===== src/rtl/bnn_pkg.sv =====
`default_nettype none
// ============================================================================
// Module   : bnn_pkg
// Brief    : Shared BNN constants (conv3 map size, FC word width) and FSM states
// Revision : 1.0
// ============================================================================
package bnn_pkg;

    localparam int c_CONV3_W = 12;
    localparam int c_CONV3_H = 12;
    localparam int c_FC_WORD = 12;

    typedef enum logic [1:0] {
        S_IDLE  = 2'd0,
        S_RUN   = 2'd1,
        S_FLUSH = 2'd2
    } state_t;

endpackage
`default_nettype wire


===== src/rtl/bnn_pool_collector_if.sv =====
`default_nettype none
// ============================================================================
// Module   : bnn_pool_collector_if
// Brief    : Pool window stream in, packed FC words out
// Revision : 1.0
// ============================================================================
interface bnn_pool_collector_if import bnn_pkg::*; #(
    parameter int WORD = c_FC_WORD
);
    logic            iSTART;
    logic            iSEL_AND;
    logic            iDATA_OR;
    logic            iDATA_AND;
    logic [WORD-1:0] oWORD;
    logic            oVALID;
    logic            oDONE;
    logic            oBUSY;

    modport master (
        output iSTART, iSEL_AND, iDATA_OR, iDATA_AND,
        input  oWORD, oVALID, oDONE, oBUSY
    );

    modport slave (
        input  iSTART, iSEL_AND, iDATA_OR, iDATA_AND,
        output oWORD, oVALID, oDONE, oBUSY
    );
endinterface
`default_nettype wire


===== src/rtl/bnn_pos_cnt.sv =====
`default_nettype none
// ============================================================================
// Module   : bnn_pos_cnt
// Brief    : Row/col tracker for a row-major pixel stream with stride-2 capture flag
// Revision : 1.0
// ============================================================================
module bnn_pos_cnt #(
    parameter int W = 12,
    parameter int H = 12
) (
    input  wire logic clk,
    input  wire logic rst,
    input  wire logic i_start,
    input  wire logic i_run,
    output logic      o_last,
    output logic      o_capture
);
    localparam int c_CW = $clog2(W);
    localparam int c_RW = $clog2(H);
    localparam logic [c_CW-1:0] c_COL_MAX = c_CW'(W - 1);
    localparam logic [c_CW-1:0] c_COL_ONE = c_CW'(1);
    localparam logic [c_RW-1:0] c_ROW_MAX = c_RW'(H - 1);
    localparam logic [c_RW-1:0] c_ROW_ONE = c_RW'(1);

    logic [c_CW-1:0] r_col;
    logic [c_RW-1:0] r_row;
    logic            w_active;

    // Pixel (0,0) is consumed in the start cycle itself, so the count resumes at column 1.
    always_ff @(posedge clk) begin
        if (rst) begin
            r_col <= '0;
            r_row <= '0;
        end else if (i_start) begin
            r_col <= c_COL_ONE;
            r_row <= '0;
        end else if (i_run) begin
            if (r_col == c_COL_MAX) begin
                r_col <= '0;
                r_row <= (r_row == c_ROW_MAX) ? '0 : r_row + c_ROW_ONE;
            end else begin
                r_col <= r_col + c_COL_ONE;
            end
        end
    end

    assign w_active  = i_run && !i_start;
    assign o_last    = w_active && (r_col == c_COL_MAX) && (r_row == c_ROW_MAX);
    assign o_capture = w_active && r_col[0] && r_row[0];

endmodule
`default_nettype wire


===== src/rtl/bnn_pool_collector.sv =====
`default_nettype none
// ============================================================================
// Module   : bnn_pool_collector
// Brief    : Keeps stride-2 max/min-pool windows and packs them LSB-first into FC words
// Revision : 1.0
// ============================================================================
module bnn_pool_collector import bnn_pkg::*; #(
    parameter int W    = c_CONV3_W,
    parameter int H    = c_CONV3_H,
    parameter int WORD = c_FC_WORD
) (
    input wire logic            iCLK,
    input wire logic            iRST,
    bnn_pool_collector_if.slave bus
);
    localparam int c_NWORDS = (W / 2) * (H / 2) / WORD;
    localparam int c_BCW    = $clog2(WORD);
    localparam int c_WCW    = $clog2(c_NWORDS + 1);
    localparam logic [c_BCW-1:0] c_BIT_LAST  = c_BCW'(WORD - 1);
    localparam logic [c_BCW-1:0] c_BIT_ONE   = c_BCW'(1);
    localparam logic [c_WCW-1:0] c_WORD_LAST = c_WCW'(c_NWORDS - 1);
    localparam logic [c_WCW-1:0] c_WORD_ONE  = c_WCW'(1);

    state_t           r_state;
    logic             r_busy;
    logic             r_pend;
    logic             r_valid;
    logic             r_done;
    logic [WORD-1:0]  r_acc;
    logic [WORD-1:0]  r_word;
    logic [WORD-1:0]  w_accNext;
    logic [c_BCW-1:0] r_bitCnt;
    logic [c_WCW-1:0] r_wordCnt;
    logic             w_run;
    logic             w_abort;
    logic             w_last;
    logic             w_capture;
    logic             w_bit;

    assign w_run   = (r_state == S_RUN);
    assign w_abort = w_run && bus.iSTART;
    assign w_bit   = bus.iSEL_AND ? bus.iDATA_AND : bus.iDATA_OR;

    bnn_pos_cnt #(
        .W (W),
        .H (H)
    ) u_posCnt (
        .clk       (iCLK),
        .rst       (iRST),
        .i_start   (bus.iSTART),
        .i_run     (w_run),
        .o_last    (w_last),
        .o_capture (w_capture)
    );

    always_ff @(posedge iCLK) begin
        if (iRST) begin
            r_state <= S_IDLE;
            r_busy  <= 1'b0;
        end else begin
            case (r_state)
                S_IDLE: begin
                    if (bus.iSTART) begin
                        r_state <= S_RUN;
                        r_busy  <= 1'b1;
                    end
                end
                S_RUN: begin
                    if (w_last) begin
                        r_state <= S_FLUSH;
                    end
                end
                S_FLUSH: begin
                    r_state <= bus.iSTART ? S_RUN : S_IDLE;
                    r_busy  <= bus.iSTART;
                end
                default: begin
                    r_state <= S_IDLE;
                    r_busy  <= 1'b0;
                end
            endcase
        end
    end

    always_comb begin
        w_accNext           = r_acc;
        w_accNext[r_bitCnt] = w_bit;
    end

    // A restart mid-frame drops the pending capture and the partial word; in FLUSH the
    // final capture still completes since that path never sees w_abort.
    always_ff @(posedge iCLK) begin
        if (iRST) begin
            r_pend    <= 1'b0;
            r_valid   <= 1'b0;
            r_done    <= 1'b0;
            r_acc     <= '0;
            r_word    <= '0;
            r_bitCnt  <= '0;
            r_wordCnt <= '0;
        end else begin
            r_valid <= 1'b0;
            r_done  <= 1'b0;
            if (w_abort) begin
                r_pend    <= 1'b0;
                r_acc     <= '0;
                r_bitCnt  <= '0;
                r_wordCnt <= '0;
            end else begin
                r_pend <= w_capture;
                if (r_pend) begin
                    if (r_bitCnt == c_BIT_LAST) begin
                        r_word   <= w_accNext;
                        r_valid  <= 1'b1;
                        r_acc    <= '0;
                        r_bitCnt <= '0;
                        if (r_wordCnt == c_WORD_LAST) begin
                            r_done    <= 1'b1;
                            r_wordCnt <= '0;
                        end else begin
                            r_wordCnt <= r_wordCnt + c_WORD_ONE;
                        end
                    end else begin
                        r_acc    <= w_accNext;
                        r_bitCnt <= r_bitCnt + c_BIT_ONE;
                    end
                end
            end
        end
    end

    assign bus.oWORD  = r_word;
    assign bus.oVALID = r_valid;
    assign bus.oDONE  = r_done;
    assign bus.oBUSY  = r_busy;

endmodule
`default_nettype wire


===== src/flat_wrapper.sv =====
// flat-port wrapper written by rule: the top's interface ports become plain ports
module bnn_pool_collector_flat import bnn_pkg::*;
#(
    parameter int W    = c_CONV3_W,
    parameter int H    = c_CONV3_H,
    parameter int WORD = c_FC_WORD
)
  (iCLK, iRST, bus_iSTART, bus_iSEL_AND, bus_iDATA_OR, bus_iDATA_AND, bus_oWORD, bus_oVALID, bus_oDONE, bus_oBUSY);
  bnn_pool_collector_if #(.WORD(WORD)) bus_i ();
  input wire logic iCLK;
  input wire logic iRST;
  input wire logic [$bits(bus_i.iSTART)-1:0] bus_iSTART;
  input wire logic [$bits(bus_i.iSEL_AND)-1:0] bus_iSEL_AND;
  input wire logic [$bits(bus_i.iDATA_OR)-1:0] bus_iDATA_OR;
  input wire logic [$bits(bus_i.iDATA_AND)-1:0] bus_iDATA_AND;
  output wire logic [$bits(bus_i.oWORD)-1:0] bus_oWORD;
  output wire logic [$bits(bus_i.oVALID)-1:0] bus_oVALID;
  output wire logic [$bits(bus_i.oDONE)-1:0] bus_oDONE;
  output wire logic [$bits(bus_i.oBUSY)-1:0] bus_oBUSY;
  assign bus_i.iSTART = bus_iSTART;
  assign bus_i.iSEL_AND = bus_iSEL_AND;
  assign bus_i.iDATA_OR = bus_iDATA_OR;
  assign bus_i.iDATA_AND = bus_iDATA_AND;
  assign bus_oWORD = bus_i.oWORD;
  assign bus_oVALID = bus_i.oVALID;
  assign bus_oDONE = bus_i.oDONE;
  assign bus_oBUSY = bus_i.oBUSY;
  bnn_pool_collector #(.W(W), .H(H), .WORD(WORD)) u_core (.iCLK(iCLK), .iRST(iRST), .bus(bus_i));
endmodule

===== config.mk =====
export PLATFORM = asap7
export DESIGN_NAME = bnn_pool_collector_flat
export DESIGN_NICKNAME = d
export VERILOG_FILES = /design/src/rtl/bnn_pkg.sv /design/src/rtl/bnn_pool_collector_if.sv /design/src/rtl/bnn_pos_cnt.sv /design/src/rtl/bnn_pool_collector.sv /design/src/flat_wrapper.sv
export SDC_FILE = /design/constraint.sdc
export NUM_CORES = 1
export LEC_CHECK = 0
export BUFFER_PORTS_ARGS = -buffer_cell BUFx4_ASAP7_75t_R
export CAP_MARGIN = 20
export CORE_AREA = 1 1 10 7.6
export CORNER = TC
export CTS_CLUSTER_DIAMETER = 20
export CTS_CLUSTER_SIZE = 40
export DETAILED_ROUTE_END_ITERATION = 16
export DIE_AREA = 0 0 11 8.6
export PLACE_DENSITY = 0.82
export SYNTH_ARGS = -nofsm -noshare
export SYNTH_HDL_FRONTEND = slang
export SYNTH_SLANG_ARGS = --single-unit

===== constraint.sdc =====
# times in ps, capacitances in fF
create_clock -name iCLK -period 760 [get_ports iCLK]
set_clock_uncertainty 15 [all_clocks]
set_input_delay 76 -clock iCLK [delete_from_list [all_inputs] [get_ports iCLK]]
set_output_delay 76 -clock iCLK [all_outputs]
set_load 1 [all_outputs]

* Word-level counts from Yosys, hierarchy flattened
Cells that the tools add are included.
** Cells by class
- Shifts and indexed selects :: 0
- Eq/ne operators :: 8
- Add/sub/neg operators :: 4
- Magnitude comparators :: 2
- Reductions and logical operators :: 19
- Multiply operators :: 0
- Muxes and demuxes :: 19
- Bitwise operators :: 4
- Div/mod/pow operators :: 0
** Operator list (number)
- $add A4 B1 Y4 const B :: 3
- $bwmux W12 :: 1
- $eq A4 B4 Y1 const B :: 3
- $mux W12 :: 1
- $mux W4 :: 3
- $mux W1 :: 8
- $reduce_and A2 Y1 :: 4
- $logic_and A1 B1 Y1 :: 7
- $mux W2 :: 3
- $pmux W2 S3 :: 1
- $lt A4 B5 Y1 const B :: 1
- $demux W1 S4 :: 1
- $eq A2 B2 Y1 const B :: 2
- $ge A4 B1 Y1 const B :: 1
- $not A1 Y1 :: 4
- $reduce_or A2 Y1 :: 2
- $reduce_or A4 Y1 :: 1
- $pmux W1 S3 :: 1
- $reduce_and A3 Y1 :: 1
- $reduce_or A3 Y1 :: 1
- $add A2 B1 Y2 const B :: 1
- $eq A2 B1 Y1 const B :: 1
- $logic_not A2 Y1 :: 1
- $ne A2 B1 Y1 const B :: 1
- 3 further kinds :: 3
** Storage, ports and cells
- Word-level logic and storage cells :: 68
- Bits in read-only memories :: 0
- Memories :: 0
- Register bits after elaboration :: 44
- Bits of input ports :: 6
- Memory bits (writable) :: 0
- Bits in latches :: 0
- Output and inout bits :: 15

* Depth between registers and ports, before layout
Gate-level depths: netlist of the first run.
- Depth in word-level cells :: 6
- Mapped depth :: 6
- Mapped depth without buffers :: 5

* Modules after synthesis
From an unflattened synthesis of the first run, not the netlist that was laid out.
** Unflattened totals
- Cell total of the unflattened synthesis :: 233
- Area total of the unflattened synthesis :: 29.656 µm²
** By module, submodules not included
- bnn_pool_collector :: seq. area each 10.206 µm², times used 1, area each 23.605 µm², cells each 185
- bnn_pos_cnt :: seq. area each 2.333 µm², times used 1, area each 6.051 µm², cells each 48

* Least setup slack after synthesis of the first run
No wires, ideal clock.
- Path kind :: reg-to-reg
- From :: reg u_core.r_bitCnt[1]
- To :: reg u_core.r_word[0], in the netlist u_core.bus.oWORD[0]
- Required time :: 736.4 ps
- Cell stages (with the launch flop) :: 7
- Arrival :: 235.2 ps
- Setup time :: 8.6 ps
- Slack :: 501.2 ps
- Clock period less this slack :: 258.8 ps
- Buffers on the path :: 2
- Cell sequence :: DFFHQNx1 > BUFx6f > OR3x2 > OR3x1 > BUFx6f > OAI21x1 > OAI22x1
** On the way
- Longest elaborated chain between the ends :: 5
- Elaborated cells on any way between the ends :: 8
- Classes of those cells :: 2 x order compare; 1 x eq/ne; 3 x mux; 2 x reduce/logical
** RTL lines
- start: declaration :: line bnn_pool_collector.sv:32 : logic [c_BCW-1:0] r_bitCnt;
- start signal: assignment :: line bnn_pool_collector.sv:125 : r_bitCnt <= r_bitCnt + c_BIT_ONE;
- $lt A4 B5 Y1 (implied by the code) or $ge A4 B1 Y1 (tied branches) :: line bnn_pool_collector.sv:87 : w_accNext[r_bitCnt] = w_bit;
- $logic_and A1 B1 Y1 (implied by the code) :: line bnn_pool_collector.sv:87
- $mux W1 (implied by the code) :: line bnn_pool_collector.sv:87
- $demux W1 S4 :: line bnn_pool_collector.sv:87
- $bwmux W12 :: line bnn_pool_collector.sv:87
- end signal: assignment :: line bnn_pool_collector.sv:113 : r_word <= w_accNext;
- end: declaration :: line bnn_pool_collector.sv:30 : logic [WORD-1:0] r_word;
Parallel ways exist; a longest one is shown, timed or not.
A chain may end at the register's enable or synchronous reset.

* Final worst setup path of the first run
- From :: reg u_core.r_bitCnt[3]
- To :: reg u_core.r_word[6], in the netlist u_core.bus.oWORD[6]
The elaborated chain is that of the path after synthesis.

==> results.sh, run 1 <==
export IMPL_reg2reg_depth=5
export IMPL_viasPerCell=6.98
export IMPL_setup_ws_ps=445
export IMPL_min_to="u_core.r_state[1]"
export IMPL_grt_pass1_vias=1807
export IMPL_hold_path_class="primary input to register"
export IMPL_cts_buffers=5
export IMPL_dieArea_um2=94.6
export IMPL_ys_warnings_count=1
export IMPL_regArea_um2=12.5
export IMPL_netlist_area_um2=30.4
export IMPL_clkTransAtPathRegs_ps=39
export IMPL_clockPowerShare_pct=27.8
export IMPL_dr_pass1_iters=3
export IMPL_clock_path_buffers=2
export IMPL_synth_nets=232
export IMPL_cpLargestDelayFamily="flip-flops"
export IMPL_crit_path_end_kind="register"
export IMPL_combPwrFrac_pct=6.8
export IMPL_syn_inst=226
export IMPL_p_seq_share_pct=65.4
export IMPL_synth_distinct_cells=28
export IMPL_grt_first_pass_wirelength_um=811
export IMPL_cp_required_ps=787
export IMPL_numPortBuffers=20
export IMPL_fin_util_pct=57.5
export IMPL_crit_fanout=11
export IMPL_path_class="register to register"
export IMPL_h_tree_depth=2
export IMPL_cpPeakStageDelay_ps=93
export IMPL_switching_share_pct=24.2
export IMPL_start_util_pct=52.3
export IMPL_reg2reg_slack_ps=445
export IMPL_via_count=2032
export IMPL_max_slew_margin_pct=69.1
export IMPL_grt_start_max_net_pins=13
export IMPL_seq_area_frac_synth_pct=41.3
export IMPL_setup_viol=0
export IMPL_grt_usage_pct=6.52
export IMPL_routed_wl_um=498
export IMPL_powerDensity_nw_per_um2=3100
export IMPL_ant_nets=0
export IMPL_syn_mean_instance_area_um2=0.134
export IMPL_timing_rr_end="u_core.bus.oWORD[6]"
export IMPL_worst_pin_slew_ps=99.0
export IMPL_slowest_stage="DFFHQNx1"
export IMPL_grt_setup_unrepaired="false"
export IMPL_grt_overflow=0
export IMPL_hold_ws_ps=32.6
export IMPL_ys_ff_latch=43
export IMPL_wire_per_inst_um=1.71
export IMPL_dp_hpwl_um=385
export IMPL_postCtsResizedCells=0
export IMPL_final_hold_viol_count=0
export IMPL_gp_congestion=0.525
export IMPL_fp_dieW_um=11
export IMPL_timing_rr_start="u_core.r_bitCnt[3]"
export IMPL_power_leakage_nw=30.5
export IMPL_worstPathArrival_ps=343
export IMPL_synthFlopType="DFFHQNx1"
export IMPL_intPower_w=0.0000785
export IMPL_holdPathStages=3
export IMPL_core_um2=58.1
export IMPL_drv_slew=0
export IMPL_cts_setup_buffers=0
export IMPL_async_reset_ff_share_pct=0
export IMPL_pre_cts_ws_ps=424
export IMPL_timing_fmax_mhz=3170
export IMPL_finalPower_w=0.000104
export IMPL_antennaDiodeCount=0
export IMPL_final_common_cell="DFFHQNx1"
export IMPL_hp_start="iRST"
export IMPL_cts_hold_buffers_added=0
export IMPL_path_buf_inv=2
export IMPL_io_pins=21
export IMPL_final_cell_mix="43 x DFFHQNx1, 38 x INVx1, 20 x BUFx4"
export IMPL_multi_input_area_um2=15.2
export IMPL_switchingPower_w=0.0000251
export IMPL_cp_start_kind="register"
export IMPL_rows=24
export IMPL_drc_errors=0
export IMPL_cts_tree="built"
export IMPL_ir_drop_mv=0.828
export IMPL_fin_crit_ps=315
export IMPL_drtIter0Drc=94
export IMPL_status="completed"
export IMPL_layout_nets=249
export IMPL_fin_setup_tns_ps=0
export IMPL_synthToLayoutAreaGrowth_pct=9.99
export IMPL_period_share_pct=41.5
export IMPL_insertion_delay_ps=54
export IMPL_die_y_um=8.60
export IMPL_fill_cells=286
export IMPL_clock_sinks=43
export IMPL_maxCapViolations=0
export IMPL_cts_root_buf="BUFx2"
export IMPL_drive_gt1_share_pct=28.0
export IMPL_worstPathCellList="INVx1 -> AND4x1 -> NAND2x1 -> INVx2 -> AO31x2"
[power groups by stage]
stage	sequential (W)	combinational [W]	clock [W]
finish	0.0000677	0.00000708	0.0000288
global placement	0.0000708	0.00000690	0
global route	0.0000678	0.00000732	0.0000310
CTS	0.0000678	0.00000702	0.0000292
floorplan	0.0000707	0.00000550	0
detailed placement	0.0000708	0.00000702	0
[worst register-to-register path, delay by kind of cell, from the launching register on]
kind / cells / stage delay [ps]
AO/OA/AOI/OAI: 1 / 30
AND/OR/NAND/NOR: 2 / 82
buffers and inverters: 2 / 86
flip-flops: 1 / 93
[cell usage after synthesis, drive strengths merged, types with 7 or more instances]
master | n | area (um2)
OA211 | 10 | 1.17
OAI22 | 14 | 2.04
DFFHQN | 43 | 12.5
BUF | 10 | 0.919
NAND2 | 11 | 0.962
AND3 | 12 | 1.05
AO21 | 14 | 1.22
OR3 | 11 | 0.977
INV | 39 | 1.72
NOR2 | 7 | 0.612
AND2 | 8 | 0.700
OAI21 | 7 | 0.816
[cell families (layout without fill, tap and decap cells)]
logic type / Yosys count / in the layout / share of synthesized area [%]
AOI/OAI and AO/OA: 68 / 68 / 29.5
xor gates and xnor gates: 3 / 3 / 1.58
buffers and inverters: 49 / 66 / 8.69
DFF: 43 / 43 / 41.3
and+or+nand+nor: 63 / 63 / 19.0
[sequential cells by signal (all words and copies together) (netlist names), 2 cells and up]
signal,flops
u_core.bus.oWORD,12
u_core.r_acc,11
u_core.r_bitCnt,4
u_core.r_state,2
u_core.r_wordCnt,2
u_core.u_posCnt.r_col,4
u_core.u_posCnt.r_row,4
[how the worst max path moves through the flow]
stage	slack [ps]	depth (start not counted)	from	endpoint
after floorplan	501	6	u_core.r_bitCnt[1]	u_core.bus.oWORD[0]
after global placement	429	6	iRST	u_core.bus.oDONE
after detailed placement	424	6	iRST	u_core.bus.oWORD[6]
after CTS	447	5	u_core.r_bitCnt[3]	u_core.bus.oWORD[6]
after global routing	436	5	u_core.r_bitCnt[3]	u_core.bus.oWORD[6]
final	445	5	u_core.r_bitCnt[3]	u_core.bus.oWORD[6]
[through the flow]
stage	instances	area, um2
floorplan	226	30.4
global placement	284	32.9
detailed placement	284	32.9
CTS	291	33.4
global route	291	33.4
finish	291	33.4
[area by class of cell]
| class | count | share of cell area, % |
|---|---|---|
| clock buffers | 6 | 1.31 |
| clock inverters | 1 | 0.218 |
| inverters | 39 | 5.15 |
| multi-input cells | 134 | 45.5 |
| flip-flops and latches | 43 | 37.5 |
| well taps | 48 | 4.19 |
| repair buffers | 20 | 6.11 |
[per-layer routing]
| metal | up-vias | wire length (um) | global-route usage (%) |
|---|---|---|---|
| M3 | 107 | 226 | 11.3 |
| M7 | - | 0 | 0 |
| M5 | 0 | 16 | 2.38 |
| M2 | 1083 | 216 | 16.7 |
| M6 | 0 | 0 | 0 |
| M4 | 16 | 39 | 1.49 |
| M1 | 826 | - | - |
Power figures use the tool's default switching activity.
==> run 2, diff against run 1 <==
Clock period 760 ps to 320 ps, I/O delays scaled along.
==> results.sh, run 2 (synthesis gave the netlist of run 1 again) <==
export IMPL_io_pins=21
export IMPL_cp_required_ps=345
export IMPL_drv_slew=0
export IMPL_grt_first_pass_wirelength_um=841
export IMPL_routed_wl_um=501
export IMPL_status="completed"
export IMPL_timing_fmax_mhz=3520
export IMPL_cts_hold_buffers_added=2
export IMPL_synthToLayoutAreaGrowth_pct=12.7
export IMPL_multi_input_area_um2=15.2
export IMPL_power_leakage_nw=32.1
export IMPL_grt_usage_pct=6.76
export IMPL_final_common_cell="DFFHQNx1"
export IMPL_fin_util_pct=58.9
export IMPL_largest_reg_flops=12
export IMPL_fp_dieW_um=11
export IMPL_reg2reg_depth=4
export IMPL_drtIter0Drc=102
export IMPL_regArea_um2=12.5
export IMPL_h_tree_depth=2
export IMPL_layout_nets=258
export IMPL_start_util_pct=52.3
export IMPL_max_slew_margin_pct=69.4
export IMPL_core_um2=58.1
export IMPL_final_cell_mix="43 x DFFHQNx1, 38 x INVx1, 20 x BUFx4"
export IMPL_fill_cells=301
export IMPL_numPortBuffers=20
export IMPL_rows=24
export IMPL_grt_start_max_net_pins=14
export IMPL_postCtsResizedCells=0
export IMPL_gp_congestion=0.541
export IMPL_worstPathArrival_ps=308
export IMPL_clkTransAtPathRegs_ps=41
export IMPL_dp_hpwl_um=375
export IMPL_setup_viol=0
export IMPL_crit_fanout=8
export IMPL_fin_crit_ps=284
export IMPL_wl_m2_um=223
export IMPL_dieArea_um2=94.6
export IMPL_antennaDiodeCount=0
export IMPL_period_share_pct=88.7
export IMPL_drc_errors=0
export IMPL_path_class="register to register"
export IMPL_dr_pass1_iters=6
export IMPL_cts_setup_buffers=0
export IMPL_hold_path_class="primary input to register"
export IMPL_cts_tree="built"
export IMPL_wl_m4_um=42
export IMPL_grt_pass1_vias=1844
export IMPL_ir_drop_mv=2.36
export IMPL_viasPerCell=7.02
export IMPL_worst_pin_slew_ps=97.9
export IMPL_top_layer_used="M5"
export IMPL_cts_buffers=5
export IMPL_via_count=2113
export IMPL_cp_start_kind="register"
export IMPL_route_m3_wl_um=220
export IMPL_reg2reg_slack_ps=36
export IMPL_powerDensity_nw_per_um2=7400
export IMPL_holdPathStages=4
export IMPL_cts_root_buf="BUFx2"
export IMPL_crit_path_end_kind="register"
export IMPL_maxCapViolations=0
export IMPL_grt_setup_unrepaired="false"
export IMPL_ant_nets=0
export IMPL_final_hold_viol_count=0
export IMPL_die_y_um=8.60
export IMPL_drive_gt1_share_pct=30.8
export IMPL_insertion_delay_ps=56
export IMPL_wire_per_inst_um=1.66
export IMPL_clock_path_buffers=2
export IMPL_clock_sinks=43
export IMPL_fin_setup_tns_ps=0
export IMPL_grt_overflow=0
[run 2: cell types whose count changed in the layout (fill, tap and decap cells not counted), sizes merged]
cell	previous run	this run
BUF	26	35
INV	40	41
[run 2: power breakdown]
part	switching (W)	internal, W
registers	0.00000172	0.000159
clock network	0.0000536	0.0000216
logic	0.0000100	0.00000739
[run 2: per-layer routing]
layer / up-vias / global-route usage [%]
M1: 845 / -
M2: 1118 / 17.9
M3: 129 / 11.3
M4: 21 / 1.44
M5: 0 / 2.38
M6: 0 / 0
M7: - / 0
[run 2: layout make-up]
type	instances	area share, %
well taps	48	4.09
multi-input cells	134	44.4
flip-flops and latches	43	36.6
clock inverters	2	0.426
inverters	39	5.03
repair buffers	29	8.18
clock buffers	6	1.28
[run 2: critical path: stages, from the launching register on]
cell and delay (ps):
DFFHQNx1 78, INVx1 30, AND3x1 41, OR4x1 78, OAI22x1 25
[run 2: final timing paths]
check / from / end
worst max register to register: u_core.r_state[0] / u_core.r_acc[4]
worst min-delay path: iRST / u_core.r_state[1]
worst max-delay path: u_core.r_state[0] / u_core.r_acc[4]
worst min register to register: u_core.r_wordCnt[0] / u_core.bus.oDONE
[run 2: per-stage QoR]
step	setup slack, ps	cell area [um2]	power, W	instances	hold WS [ps]
floorplan	61.2	30.4	0.000181	226	27.6
global placement	53.4	33.5	0.000185	291	37.2
detailed placement	47.8	33.5	0.000185	291	37.7
CTS	38.6	34.2	0.000253	301	3.29
global route	28.9	34.2	0.000259	301	1.23
finish	36.3	34.2	0.000253	301	3.56
==> run 3, diff against run 2 <==
Settings changed: CTS_CLUSTER_DIAMETER 20 to 30.
Clock period 320 ps to 360 ps, I/O delays scaled along.
==> results.sh, run 3 (synthesis gave the netlist of run 1 again) <==
export IMPL_drive_gt1_share_pct=30.3
export IMPL_final_cell_mix="43 x DFFHQNx1, 38 x INVx1, 20 x BUFx4"
export IMPL_combPwrFrac_pct=6.5
export IMPL_worst_pin_slew_ps=95.4
export IMPL_grt_overflow=0
export IMPL_timing_rr_end="u_core.bus.oWORD[9]"
export IMPL_io_pins=21
export IMPL_synthToLayoutAreaGrowth_pct=12.7
export IMPL_layout_nets=256
export IMPL_antennaDiodeCount=0
export IMPL_power_leakage_nw=32.0
export IMPL_rows=24
export IMPL_fin_crit_ps=304
export IMPL_switchingPower_w=0.0000579
export IMPL_largest_reg_flops=12
export IMPL_numPortBuffers=20
export IMPL_viasPerCell=6.98
export IMPL_cts_hold_buffers_added=2
export IMPL_ant_nets=0
export IMPL_gp_congestion=0.544
export IMPL_clkTransAtPathRegs_ps=43
export IMPL_dr_pass1_iters=3
export IMPL_hp_start="iRST"
export IMPL_grt_use_m3_pct=11.0
export IMPL_multi_input_area_um2=15.2
export IMPL_final_common_cell="DFFHQNx1"
export IMPL_timing_fmax_mhz=3290
export IMPL_grt_pass1_vias=1872
export IMPL_fin_setup_tns_ps=0
export IMPL_cts_root_buf="BUFx2"
export IMPL_clock_path_buffers=2
export IMPL_max_slew_margin_pct=70.2
export IMPL_drc_errors=0
export IMPL_grt_setup_unrepaired="false"
export IMPL_busiest_layer="M2"
export IMPL_postCtsResizedCells=0
export IMPL_cts_setup_buffers=0
export IMPL_setup_viol=0
export IMPL_min_to="u_core.r_state[1]"
export IMPL_timing_rr_start="u_core.r_bitCnt[0]"
export IMPL_drv_slew=0
export IMPL_routed_wl_um=498
export IMPL_cts_buffers=5
export IMPL_worstPathArrival_ps=333
export IMPL_reg2reg_depth=6
export IMPL_h_tree_depth=2
export IMPL_holdPathStages=4
export IMPL_status="completed"
export IMPL_hold_path_class="primary input to register"
export IMPL_hold_ws_ps=9.12
export IMPL_wire_per_inst_um=1.67
export IMPL_intPower_w=0.000180
export IMPL_dieArea_um2=94.6
export IMPL_fp_dieW_um=11
export IMPL_via_count=2086
export IMPL_insertion_delay_ps=57
export IMPL_drtIter0Drc=71
export IMPL_cp_start_kind="register"
export IMPL_switching_share_pct=24.3
export IMPL_path_class="register to register"
export IMPL_grt_usage_pct=6.56
export IMPL_core_um2=58.1
export IMPL_ir_drop_mv=2.27
export IMPL_cp_required_ps=388
export IMPL_reg2reg_slack_ps=56
export IMPL_clock_sinks=43
export IMPL_crit_path_end_kind="register"
export IMPL_fill_cells=285
export IMPL_setup_ws_ps=55.9
export IMPL_regArea_um2=12.5
export IMPL_maxCapViolations=0
export IMPL_grt_util_m4_pct=1.61
export IMPL_cts_tree="built"
export IMPL_clockPowerShare_pct=33.4
export IMPL_powerDensity_nw_per_um2=6950
export IMPL_crit_fanout=8
export IMPL_grt_first_pass_wirelength_um=812
export IMPL_grt_start_max_net_pins=14
export IMPL_start_util_pct=52.3
export IMPL_dp_hpwl_um=373
export IMPL_grt_util_m2_pct=16.8
export IMPL_final_hold_viol_count=0
export IMPL_die_y_um=8.60
export IMPL_pre_cts_ws_ps=64.4
export IMPL_period_share_pct=84.5
export IMPL_p_seq_share_pct=60.1
-- run 3: changes by cell type in the layout (fill, tap and decap cells not counted), sizes merged --
cell  change
BUF       -1
INV       -1
-- run 3: how the worst max path moves through the flow --
| stage | to | startpoint | depth (start not counted) | slack [ps] |
|---|---|---|---|---|
| after detailed placement | u_core.bus.oWORD[6] | u_core.r_bitCnt[0] | 6 | 64 |
| after global placement | u_core.bus.oDONE | u_core.r_bitCnt[0] | 6 | 69 |
| final | u_core.bus.oWORD[9] | u_core.r_bitCnt[0] | 6 | 56 |
| after floorplan | u_core.bus.oWORD[0] | u_core.r_bitCnt[1] | 6 | 101 |
| after global routing | u_core.bus.oWORD[9] | u_core.r_bitCnt[0] | 6 | 51 |
| after CTS | u_core.bus.oWORD[5] | u_core.r_bitCnt[0] | 6 | 61 |
-- run 3: final cells by class --
class	count	share of cell area, %
clock inverter	1	0.213
inverter	39	5.03
tap	48	4.09
multi-input combinational	134	44.4
sequential	43	36.6
clock buffer	7	2.00
timing repair buffer	27	7.67
-- run 3: stage by stage --
stage | utilization (%) | std cells | area [um2] | power, W
after global routing | 58.9 | 299 | 34.2 | 0.000242
after detailed placement | 57.4 | 289 | 33.3 | 0.000165
after CTS | 58.9 | 299 | 34.2 | 0.000238
after global placement | 57.4 | 289 | 33.3 | 0.000164
after floorplan | - | 226 | 30.4 | 0.000161
final | 58.9 | 299 | 34.2 | 0.000238
-- run 3: power by group through the flow --
stage	Clock, W	Sequential (W)	Combinational [W]
2_1_floorplan	0	0.000149	0.0000116
3_3_place_gp	0	0.000150	0.0000150
3_5_place_dp	0	0.000149	0.0000151
4_1_cts	0.0000791	0.000143	0.0000155
5_1_grt	0.0000832	0.000143	0.0000162
6_report	0.0000794	0.000143	0.0000155
-- run 3: worst max-delay path, cell delays in order, from the launching register on --
cell and delay [ps]:
DFFHQNx1 80, BUFx3 35, NOR2x1 18, AND4x1 38, NAND2x1 36, INVx2 36
AO31x2 29
-- run 3: routing by layer --
metal / vias up / wire, um
M1: 841 / -
M2: 1099 / 222
M3: 127 / 215
M4: 19 / 42
M5: 0 / 18
M6: 0 / 0
M7: - / 0
